## src/rtl/mem_wb_stage.sv

```systemverilog
// MEM/WB pipeline stage with a multi-cycle data memory. A memory access stalls upstream
// for LATENCY cycles; the writeback register then presents the load or ALU result.
module mem_wb_stage #(
  parameter int unsigned LATENCY    = 2,
  parameter int unsigned DEPTH_LOG2 = 5
) (
  input  logic        clk_i,
  input  logic        rst_i,
  input  logic [31:0] ALU_Res_i,
  input  logic [31:0] Write_Data_i,
  input  logic [4:0]  RdAddr_i,
  input  logic        MemToReg_i,
  input  logic        RegWrite_i,
  input  logic        MemWrite_i,
  output logic        stall_o,
  output logic [31:0] WB_Data_o,
  output logic [4:0]  RdAddr_o,
  output logic        RegWrite_o,
  output logic        err_o
);

  localparam int unsigned Words = 1 << DEPTH_LOG2;

  typedef enum logic [0:0] {StIdle, StBusy} state_e;

  state_e                state_q, state_d;
  logic [2:0]            cnt_q, cnt_d;
  logic [31:0]           mem_q [Words];
  logic [31:0]           wb_data_q, wb_data_d;
  logic [4:0]            rd_q, rd_d;
  logic                  rw_q, rw_d;
  logic                  err_q, err_d;
  logic                  memop;
  logic                  complete;
  logic                  stall;
  logic [DEPTH_LOG2-1:0] idx;

  assign memop = MemToReg_i | MemWrite_i;
  assign idx   = ALU_Res_i[DEPTH_LOG2+1:2];

  always_comb begin
    state_d  = state_q;
    cnt_d    = cnt_q;
    stall    = 1'b0;
    complete = 1'b0;
    case (state_q)
      StIdle: begin
        if (memop) begin
          stall   = 1'b1;
          state_d = StBusy;
          cnt_d   = 3'(LATENCY - 1);
        end else begin
          complete = 1'b1;
        end
      end
      StBusy: begin
        if (cnt_q != 3'd0) begin
          stall = 1'b1;
          cnt_d = cnt_q - 3'd1;
        end else begin
          complete = 1'b1;
          state_d  = StIdle;
        end
      end
      default: state_d = StIdle;
    endcase
  end

  // Outside a completion cycle the stage emits a bubble and holds data/destination.
  always_comb begin
    wb_data_d = wb_data_q;
    rd_d      = rd_q;
    rw_d      = 1'b0;
    err_d     = 1'b0;
    if (complete) begin
      rd_d = RdAddr_i;
      if (MemWrite_i) begin
        rw_d = 1'b0;
      end else if (MemToReg_i) begin
        wb_data_d = mem_q[idx];
        rw_d      = RegWrite_i;
      end else begin
        wb_data_d = ALU_Res_i;
        rw_d      = RegWrite_i;
      end
      if (RdAddr_i == 5'd0) begin
        rw_d = 1'b0;
      end
      err_d = memop & ((MemToReg_i & MemWrite_i) | (|ALU_Res_i[1:0]));
    end
  end

  always_ff @(posedge clk_i or negedge rst_i) begin
    if (!rst_i) begin
      state_q   <= StIdle;
      cnt_q     <= 3'd0;
      wb_data_q <= 32'd0;
      rd_q      <= 5'd0;
      rw_q      <= 1'b0;
      err_q     <= 1'b0;
    end else begin
      state_q   <= state_d;
      cnt_q     <= cnt_d;
      wb_data_q <= wb_data_d;
      rd_q      <= rd_d;
      rw_q      <= rw_d;
      err_q     <= err_d;
    end
  end

  always_ff @(posedge clk_i or negedge rst_i) begin
    if (!rst_i) begin
      for (int i = 0; i < int'(Words); i++) begin
        mem_q[i] <= 32'd0;
      end
    end else if (complete && MemWrite_i) begin
      mem_q[idx] <= Write_Data_i;
    end
  end

  assign stall_o    = stall;
  assign WB_Data_o  = wb_data_q;
  assign RdAddr_o   = rd_q;
  assign RegWrite_o = rw_q;
  assign err_o      = err_q;

endmodule

```

## config.mk

```make
export PLATFORM = ihp-sg13g2
export DESIGN_NAME = mem_wb_stage
export DESIGN_NICKNAME = d
export VERILOG_FILES = /design/src/rtl/mem_wb_stage.sv
export SDC_FILE = /design/constraint.sdc
export NUM_CORES = 1
export LEC_CHECK = 0
export BUFFER_PORTS_ARGS = -buffer_cell sg13g2_buf_2
export CAP_MARGIN = 20
export CORE_MARGIN = 18
export CORE_UTILIZATION = 42
export CTS_CLUSTER_SIZE = 5
export DETAILED_ROUTE_END_ITERATION = 8
export HOLD_SLACK_MARGIN = 0.06
export PLACE_DENSITY = 0.63
export SLEW_MARGIN = 20
export SYNTH_ARGS = -nofsm -noshare
export SYNTH_HDL_FRONTEND = slang
export SYNTH_SLANG_ARGS = --single-unit
```

## constraint.sdc

```tcl
create_clock -name clk_i -period 1.26 [get_ports clk_i]
set_input_delay 0.189 -clock clk_i [delete_from_list [all_inputs] [get_ports clk_i]]
set_output_delay 0.189 -clock clk_i [all_outputs]
set_load 0.02 [all_outputs]
```

==> results of run 1 <==
[logic make-up after synthesis]
logic type	count (synthesis)	synth area share, %
DFF	1067	57.1
muxes	1330	31.5
buffers and inverters	402	6.74
AOI/OAI and AO/OA	186	2.23
and+or+nand+nor	234	2.44
[power groups by stage]
stage	logic (W)	registers, W	clock network (W)
2_1_floorplan	0.00915	0.0615	0
3_3_place_gp	0.0131	0.0623	0
3_5_place_dp	0.0133	0.0624	0
4_1_cts	0.0142	0.0622	0.0441
5_1_grt	0.0155	0.0628	0.0456
6_report	0.0145	0.0622	0.0441
[critical path: stages, from the launching register on]
cell and delay, ns:
dfrbpq_2 0.18, or2_1 0.15, nor3_2 0.11, buf_8 0.13, buf_1 0.10, buf_8 0.09, nand3_1 0.13, buf_2 0.14
buf_8 0.10, buf_4 0.11, mux2_1 0.14
[final timing paths]
kind / endpoint / from / cells past startpoint
max in group asynchronous: mem_q[299] / rst_i / 6
hold reg to reg: WB_Data_o[19] / WB_Data_o[19] / 2
setup / recovery: mem_q[375] / cnt_q[1] / 10
min in group asynchronous: mem_q[218] / rst_i / 2
hold / removal: err_o / MemWrite_i / 5
setup reg to reg: mem_q[375] / cnt_q[1] / 10
[cell usage in the layout (no fill, tap or decap), types with 5 or more instances in the layout]
master and n:
a21o_1 11, a21oi_1 7, a21oi_2 5, a221oi_1 30
a22oi_1 83, and2_1 12, and3_1 9, and4_1 13
buf_1 421, buf_16 471, buf_2 277, buf_4 54
buf_8 218, dfrbpq_1 1066, dlygate4sd3_1 66, inv_1 10
mux2_1 1093, mux4_1 237, nand2_1 54, nand2_2 8
nand2b_1 8, nand3_1 24, nand4_1 10, nor2_1 26
nor2_2 18, nor2b_1 10, nor2b_2 5, nor3_1 8
nor3_2 7, o21ai_1 49, or2_1 6, or4_1 5
[sequential cells by signal (all words and copies together) (netlist names)]
name and count:
cnt_q 3, err_o 1, RdAddr_o 5, mem_q 1024
state_q 1, RegWrite_o 1, WB_Data_o 32
[repair_timing]
item,in CTS,in global routing
endpoints found under the hold margin,200,0
pin swaps,26,27
hold buffers,66,0
setup buffers,70,29
resized for setup,303,80
setup endpoints to repair,980,1063
[metal layers]
metal	global-route usage (%)	part of all wire, %	up-vias
Metal1	-	-	15300
Metal2	24.0	50	15400
Metal3	18.6	48	554
Metal4	0.287	2.5	6
Metal5	0	0.022	-
[through the flow]
stage / std cells / instance area, um2 / power [W] / utilization [%]
3_3_place_gp: 3908 / 101000 / 0.0755 / 46.4
5_1_grt: 4335 / 120000 / 0.124 / 55.1
3_5_place_dp: 3913 / 101000 / 0.0757 / 46.4
4_1_cts: 4320 / 119000 / 0.120 / 54.8
2_1_floorplan: 3219 / 91700 / 0.0706 / -
6_report: 4335 / 120000 / 0.121 / 55.1
[layout make-up]
class	instances	area, um2	share of cell area (%)
Inverter	11	61.7	0.0516
Clock buffer	274	12400	10.4
Timing Repair Buffer	1233	21500	18.0
Sequential cell	1067	52300	43.7
Multi-Input combinational cell	1750	33200	27.8
==> results.md, run 1 <==
* Outcome: finished with violations
* Failing checks: fanout limit, setup timing
* Switch share at 17.5%
* Die width at 503 um
* Layout cell share with drive strength beyond 1 at 24.7%
* Gr ovfl total at 0
* Crit path kind: flop to flop
* Vias at 31300
* Pre-CTS WS at -0.478 ns
* Final GP Congestion at 0.472
* Synth cell types at 36
* Drt drc at 0
* Drt via density at 7.22
* Detail Route Metal4 WL at 5340 um
* Largest net degree at the start of global routing at 17
* R2r setup slk at -0.24 ns
* Setup violations, final at 1056
* Slew Limit Fails at 0
* Worst vdd ir at 52.6 mV
* Num rows at 123
* Slew HR at 84.7%
* Most frequent cell after synthesis: mux2_1
* Max-fanout violation count at 1
* Synth Cell Area at 91600 um2
* Synth Register Bits at 1067
* TritonCTS clock tree: done
* Synth Warn # at 1
* Power density cells at 1010 nW/um2
* Initial antenna violation count at 0
* Fmax at 668 MHz
* WHS at 0.175 ns
* RSZ-0062 raised after global routing: yes
* Post-synth top cells: mux2_1, dfrbpq_1, mux4_1
* Min cycle time layout at 1.50 ns
* Clock Tree Buf Depth at 4
* Clk sink count at 1067
* Pint at 0.0997 W
* Clock network fraction of total power at 36.5%
* DIE HEIGHT at 503 um
* Clock-pin slew on the worst setup and hold paths at 0.02 ns
* CP arrival at 1.80 ns
* P&R area growth vs syn at 30.5%
* # port buffers at 113
* Global-route wire length before repair at 301000 um
* Routed WL per cell at 49.0 um
* Post-Syn Nets at 3293
* Post-DP HPWL at 154000 um
* I/O pin count at 114
* Root Driver: buf_16
* Post-Route Skew at 0.0135 ns
* Metal3 wire len at 102000 um
* Worst Path Required at 1.57 ns
* Fillers at 10100
* DRT Wirelength at 213000 um
* Post-synth top flop: dfrbpq_1
* Seq/Total Area, Yosys at 57.1%
* Initial DRT Pass Iterations at 5
* Num CTS Buffers at 263
* Synth area leader: dfrbpq_1
* Wl on Metal2 at 105000 um
* # diodes at 0
* Post-synthesis cell count at 3219
* Switch Pwr at 0.0212 W
* Core ar. at 217000 um2
* Worst slew pin tran at 0.384 ns
* H-Tree Depth at 5
* Hold Path Class: input port to flop
* Initial Util at 42.2%
* Clock latency on the worst-skew pair at 0.43 ns
* Final net count at 4400
* N_taps at 0
* Sequential power share at 51.5%
* Setup crit start kind: flop
* DR iter-0 viols at 1556
* Crit Path Max Fanout at 6
* Max cap viols at 0
* Final worst slack at -0.236 ns
* Synthesized area per cell at 28.5 um2
* Die area at 253000 um2
* Vias in the first global route at 34200
* ANT nets after route at 0
* Crit share post-route at 119%
* Fin Setup TNS at -138.62 ns
* Yosys top cell area share at 57.1%
* Gate power share at 12.0%
* Gr usage total at 10.6%
* Synth area leaders: dfrbpq_1, mux2_1, mux4_1
* CP endpoint kind: flop
* Final-report hold violation count at 0
* Total leakage power at 7470 nW
Power figures use the tool's default switching activity.
==> run 2: changes to the inputs <==
--- a/config.mk
+++ b/config.mk
@@ -9,6 +9,7 @@
 export CAP_MARGIN = 20
 export CORE_MARGIN = 18
 export CORE_UTILIZATION = 42
+export CTS_BUF_LIST = sg13g2_buf_8
 export CTS_CLUSTER_SIZE = 5
 export DETAILED_ROUTE_END_ITERATION = 8
 export HOLD_SLACK_MARGIN = 0.06
==> run 2 against run 1 <==
The run still ends with fanout limit, setup timing unresolved. Clock skew increased by 0.0033 ns. Maximum frequency decreased by 2.0%. Design area shrank 5.0%. Utilization is 2.8 points lower. Total power shrank 15%. Routed wire length is 0.85% lower. Largest power group unchanged. Combinational power is essentially flat. Largest cell class unchanged.
==> results.md, run 2 (synthesis gave the netlist of run 1 again) <==
* Outcome: finished with violations
* Failing checks: fanout limit, setup timing
* Largest Register: mem_q
* Clk sink count at 1067 (unchanged)
* Crit Path Max Fanout at 6 (unchanged)
* Final-report hold violation count at 0 (unchanged)
* Min cycle time layout at 1.53 ns (+0.0301 ns)
* Setup crit start kind: flop
* Fmax at 655 MHz (-2.0%)
* Slew HR at 85.0% (+0.31 points)
* CP cell instances: or2_1 -> nor3_2 -> buf_8 -> buf_16 -> buf_16 -> nand2_2 -> nor2_2 -> buf_8 -> buf_16 -> mux2_1
* DR iter-0 viols at 1724 (+11%)
* Slew Limit Fails at 0 (unchanged)
* DIE HEIGHT at 503 um (unchanged)
* Global-route wire length before repair at 299000 um (-0.70%)
* Die width at 503 um (unchanged)
* Clock network fraction of total power at 25.3% (-11 points)
* Layout cell share with drive strength beyond 1 at 24.7% (+0.029 points)
* Setup violations, final at 1004 (-4.9%)
* Slowest stage cell, crit path: dfrbpq_1
* Worst Setup SP: cnt_q[0]
* Core ar. at 217000 um2 (unchanged)
* Worst vdd ir at 11.9 mV (-77%)
* ANT nets after route at 0 (unchanged)
* Placed inst area at 101000 um2 (unchanged)
* Sequential power share at 60.7% (+9.2 points)
* RSZ-0062 raised after global routing: yes
* H-Tree Depth at 5 (unchanged)
* Post-Route Skew at 0.0167 ns (+0.00326 ns)
* Initial DRT Pass Iterations at 4 (-1)
* P&R area growth vs syn at 23.9%
* Drt drc at 0 (unchanged)
* Fin Setup TNS at -161.73 ns (-23.11 ns)
* CP arrival at 1.88 ns (+0.08 ns)
* CP endpoint kind: flop
* Post-route cell area at 114000 um2 (-5.0%)
* Largest net degree at the start of global routing at 17 (unchanged)
* Fillers at 10700 (+6.0%)
* Die area at 253000 um2 (unchanged)
* Initial Util at 42.2% (unchanged)
* Final net count at 4407 (+0.16%)
* Max-fanout violation count at 1 (unchanged)
* Vias in the first global route at 34100 (-0.39%)
* Clock latency on the worst-skew pair at 0.49 ns (+0.06 ns)
* Crit share post-route at 121% (+2.4 points)
* Final GP Congestion at 0.472 (unchanged)
* Root Driver: buf_8
* Clock-pin slew on the worst setup and hold paths at 0.03 ns (about the same)
* Switch share at 17.9% (+0.43 points)
* Final worst slack at -0.266 ns (-0.0301 ns)
* Crit path kind: flop to flop
* Most frequent CP cell: buf_16
* Drt via density at 7.16 (-0.75%)
* Switch Pwr at 0.0184 W (-13%)
* Clock Tree Buf Depth at 4 (unchanged)
* Gate power share at 14.1% (+2.1 points)
* DRT Wirelength at 211000 um (-0.85%)
* Fin cells at 4342 (+0.16%)
* Total Power at 0.102 W (-15%)
* Util after Layout at 52.3% (-2.8 points)
* Num rows at 123 (unchanged)
* I/O pin count at 114 (unchanged)
* Vias at 31100 (-0.59%)
* Power density cells at 902 nW/um2 (-11%)
* Initial antenna violation count at 0 (unchanged)
* Routed WL per cell at 48.5 um (-1.0%)
* Placed Instances at 3913 (unchanged)
* CP endpoint: mem_q[977]
* Reg2reg start: cnt_q[0]
* TritonCTS clock tree: done
* # diodes at 0 (unchanged)
* Worst slew pin tran at 0.376 ns (-0.00788 ns)
* Pint at 0.0840 W (-16%)
* # port buffers at 113 (unchanged)
* N_taps at 0 (unchanged)
* Post-DP HPWL at 154000 um (unchanged)
* Most frequent cells in the layout: mux2_1, dfrbpq_1, buf_8
* Worst Path Required at 1.61 ns (+0.04 ns)
* Gr ovfl total at 0 (unchanged)
* Reg2reg end: mem_q[977]
* Gr usage total at 10.5% (-0.069 points)
* Total leakage power at 7620 nW (+2.1%)
* R2R depth at 10 (unchanged)
* Largest register FFs at 1024 (unchanged)
* Hold Path Class: input port to async pin
* R2r setup slk at -0.27 ns (-0.03 ns)
* Leading cell type in the layout, fill and taps excluded: mux2_1
* CP peak stage delay at 0.18 ns (about the same)
* Max cap viols at 0 (unchanged)
* Num CTS Buffers at 263 (unchanged)
run 2: worst min path at each step:
stage	endpoint	slack, ns	cells past startpoint
floorplan	cnt_q[2]	0.26	1
finish	mem_q[218]	0.13	2
detailed placement	WB_Data_o[19]	0.28	2
global placement	WB_Data_o[20]	0.27	2
global route	err_o	0.07	5
CTS	err_o	0.1	5
run 2: area by class of cell:
| cell class | count | area (um2) | area share, % |
|---|---|---|---|
| Sequential cell | 1067 | 52300 | 46.0 |
| Multi-Input combinational cell | 1750 | 33200 | 29.3 |
| Timing Repair Buffer | 1240 | 21500 | 18.9 |
| Clock buffer | 274 | 6460 | 5.69 |
| Inverter | 11 | 61.7 | 0.0543 |
run 2: through the flow:
step | hold slack (ns) | worst slack (ns)
6_report | 0.130 | -0.266
5_1_grt | 0.0712 | -0.367
4_1_cts | 0.0975 | -0.241
3_5_place_dp | 0.284 | -0.478
3_3_place_gp | 0.274 | -0.403
2_1_floorplan | 0.264 | -0.0354
run 2: what timing repair did:
action,4_1_cts,5_1_grt
gates resized for setup,291,79
setup buffers,73,30
hold endpoints to repair,356,0
hold buffers,67,0
endpoints found under the setup margin,963,1056
pin swaps,30,24
run 2: critical path: cells and delay by family (launching register included):
family                 cells  cell delay [ns]
buffers and inverters      5             0.50
DFF                        1             0.18
muxes                      1             0.16
and+or+nand+nor            4             0.55
run 2: layer usage:
layer   routed length [um]  up-vias  share of wire (%)  GRT usage (%)
Metal5                 158        -              0.075         0.0281
Metal4                4730        6                2.2          0.179
Metal3              102000      564                 48           18.7
Metal2              104000    15300                 49           23.7
Metal1                   -    15300                  -              -
run 2: power by group through the flow:
stage / sequential (W) / clock, W / combinational, W
detailed placement: 0.0624 / 0 / 0.0133
finish: 0.0621 / 0.0259 / 0.0144
floorplan: 0.0615 / 0 / 0.00915
global placement: 0.0623 / 0 / 0.0131
global route: 0.0627 / 0.0272 / 0.0154
CTS: 0.0621 / 0.0258 / 0.0142
==> run 3: changes to the inputs <==
--- a/config.mk
+++ b/config.mk
@@ -7,7 +7,7 @@
 export LEC_CHECK = 0
 export BUFFER_PORTS_ARGS = -buffer_cell sg13g2_buf_2
 export CAP_MARGIN = 20
-export CORE_MARGIN = 18
+export CORE_MARGIN = 25
 export CORE_UTILIZATION = 42
 export CTS_BUF_LIST = sg13g2_buf_8
 export CTS_CLUSTER_SIZE = 5
==> run 3 against run 2 <==
The flow still finishes with violations (fanout limit, setup timing). First-iteration DRC count decreased by 8.9%. Clock power about the same. Non-clock buffer count decreased by 12. Via count increased by 0.20%. Global-route usage decreased by 0.42 points. Maximum frequency increased by 6.6%.
==> results.md, run 3 (synthesis gave the netlist of run 1 again) <==
* Outcome: finished with violations
* Failing checks: fanout limit, setup timing
* Reg2reg start: cnt_q[1]
* Largest Register: mem_q
* Min cycle time layout at 1.43 ns (-0.0950 ns)
* Leading cell type in the layout, fill and taps excluded: mux2_1
* Top Layer Used: Metal5
* Initial DRT Pass Iterations at 5 (+1)
* Gr ovfl total at 0 (unchanged)
* Fillers at 10700 (-0.17%)
* Placed inst area at 101000 um2 (about the same)
* Largest register FFs at 1024 (unchanged)
* Initial antenna violation count at 1 (+1)
* Clock Tree Buf Depth at 4 (unchanged)
* Crit path kind: flop to flop
* Worst vdd ir at 14.6 mV (+23%)
* Power density cells at 902 nW/um2 (about the same)
* Clock-pin slew on the worst setup and hold paths at 0.03 ns (about the same)
* Slew Limit Fails at 0 (unchanged)
* Fmax at 699 MHz (+6.6%)
* Post-DP HPWL at 158000 um (+2.1%)
* P&R area growth vs syn at 23.4%
* Total leakage power at 7630 nW (about the same)
* WHS at 0.147 ns (+0.0176 ns)
* Most frequent cells in the layout: mux2_1, dfrbpq_1, buf_8
* Wl on Metal2 at 106000 um (+2.1%)
* Worst Setup SP: cnt_q[1]
* ANT nets after route at 0 (unchanged)
* H-Tree Depth at 5 (unchanged)
* Layout cell share with drive strength beyond 1 at 24.1% (-0.57 points)
* Setup crit start kind: flop
* Final net count at 4395 (-0.27%)
* Die width at 517 um (+2.8%)
* # port buffers at 113 (unchanged)
* Final-report hold violation count at 0 (unchanged)
* Global-route wire length before repair at 302000 um (+1.2%)
* Vias in the first global route at 34400 (+0.91%)
* Crit share post-route at 114% (-7.5 points)
* Num CTS Buffers at 263 (unchanged)
* R2R depth at 10 (unchanged)
* CP endpoint kind: flop
* RSZ-0062 raised after global routing: yes
* I/O pin count at 114 (unchanged)
* DIE HEIGHT at 517 um (+2.8%)
* Max-fanout violation count at 1 (unchanged)
* Num rows at 123 (unchanged)
* Die area at 267000 um2 (+5.6%)
* Slew HR at 83.5% (-1.5 points)
* Worst Path Required at 1.64 ns (+0.03 ns)
* Metal3 wire len at 103000 um (+0.92%)
* Clock latency on the worst-skew pair at 0.50 ns (about the same)
* Initial Util at 42.3% (+0.043 points)
* DR iter-0 viols at 1571 (-8.9%)
* DRT Wirelength at 213000 um (+0.99%)
* N_taps at 0 (unchanged)
* Post-route cell area at 113000 um2 (-0.47%)
* Routed WL per cell at 49.1 um (+1.2%)
* CP arrival at 1.81 ns (-0.07 ns)
* Drt via density at 7.20 (+0.43%)
* Total Power at 0.102 W (-0.43%)
* Final GP Congestion at 0.490 (+3.7%)
* Clk sink count at 1067 (unchanged)
* Detail Route Metal4 WL at 3740 um (-21%)
* Post-Route Skew at 0.0250 ns (+0.00831 ns)
* Crit Path Max Fanout at 7 (+1)
* Largest net degree at the start of global routing at 17 (unchanged)
* Gr usage total at 10.1% (-0.42 points)
* Vias at 31200 (+0.20%)
* Hold Path Class: input port to async pin
* Max cap viols at 0 (unchanged)
* Core ar. at 217000 um2 (-0.10%)
* Setup violations, final at 1045 (+4.1%)
* Worst slew pin tran at 0.414 ns (+0.0386 ns)
* Root Driver: buf_8
* TritonCTS clock tree: done
* # diodes at 0 (unchanged)
* Drt drc at 0 (unchanged)
* Final worst slack at -0.171 ns (+0.0950 ns)
[run 3: timing repair]
item,CTS,global route
endpoints found under the hold margin,455,32
pin swaps,25,15
gates resized for setup,232,111
setup endpoints to repair,848,1060
hold buffers,65,1
setup buffers,68,23
[run 3: worst max-delay path: stages, from the launching register on]
cell,delay (ns)
dfrbpq_2,0.18
or2_1,0.11
buf_1,0.07
nor3_2,0.10
buf_8,0.13
nand2_2,0.13
nor2_2,0.14
buf_8,0.15
buf_2,0.10
buf_1,0.07
mux2_1,0.15
[run 3: path summary, 6_finish.rpt]
path,to,slack [ns]
hold reg to reg,WB_Data_o[19],0.28
setup / recovery,mem_q[776],-0.17
hold / removal,mem_q[612],0.15
setup reg to reg,mem_q[776],-0.17
max in group asynchronous,mem_q[371],0.60
min in group clk_i,err_o,0.20
[run 3: area by class of cell]
type / count / area, um2 / share of cell area [%]
Clock buffer: 273 / 6440 / 5.70
Multi-Input combinational cell: 1750 / 33200 / 29.4
Timing Repair Buffer: 1228 / 21000 / 18.6
Sequential cell: 1067 / 52300 / 46.3
Inverter: 11 / 61.7 / 0.0546
Clock inverter: 3 / 16.3 / 0.0145
[run 3: layer usage]
layer   vias to the layer above  global-route usage (%)
Metal5                        -                       0
Metal4                        6                   0.125
Metal3                      479                    17.9
Metal2                    15400                    22.9
Metal1                    15300                       -
[run 3: where the power goes]
group / internal, W / switching, W
Combinational: 0.00893 / 0.00506
Clock: 0.0159 / 0.00994
Sequential: 0.0588 / 0.00330
[run 3: stage by stage]
step	utilization [%]	setup slack (ns)	setup TNS, ns	std cells
after floorplan	-	-0.0354	-0.136	3219
final	52.1	-0.171	-95.58	4332
after global placement	46.4	-0.479	-243.74	3912
after detailed placement	46.4	-0.517	-239.74	3916
after CTS	51.6	-0.177	-70.31	4319
after global routing	52.1	-0.314	-209.12	4332
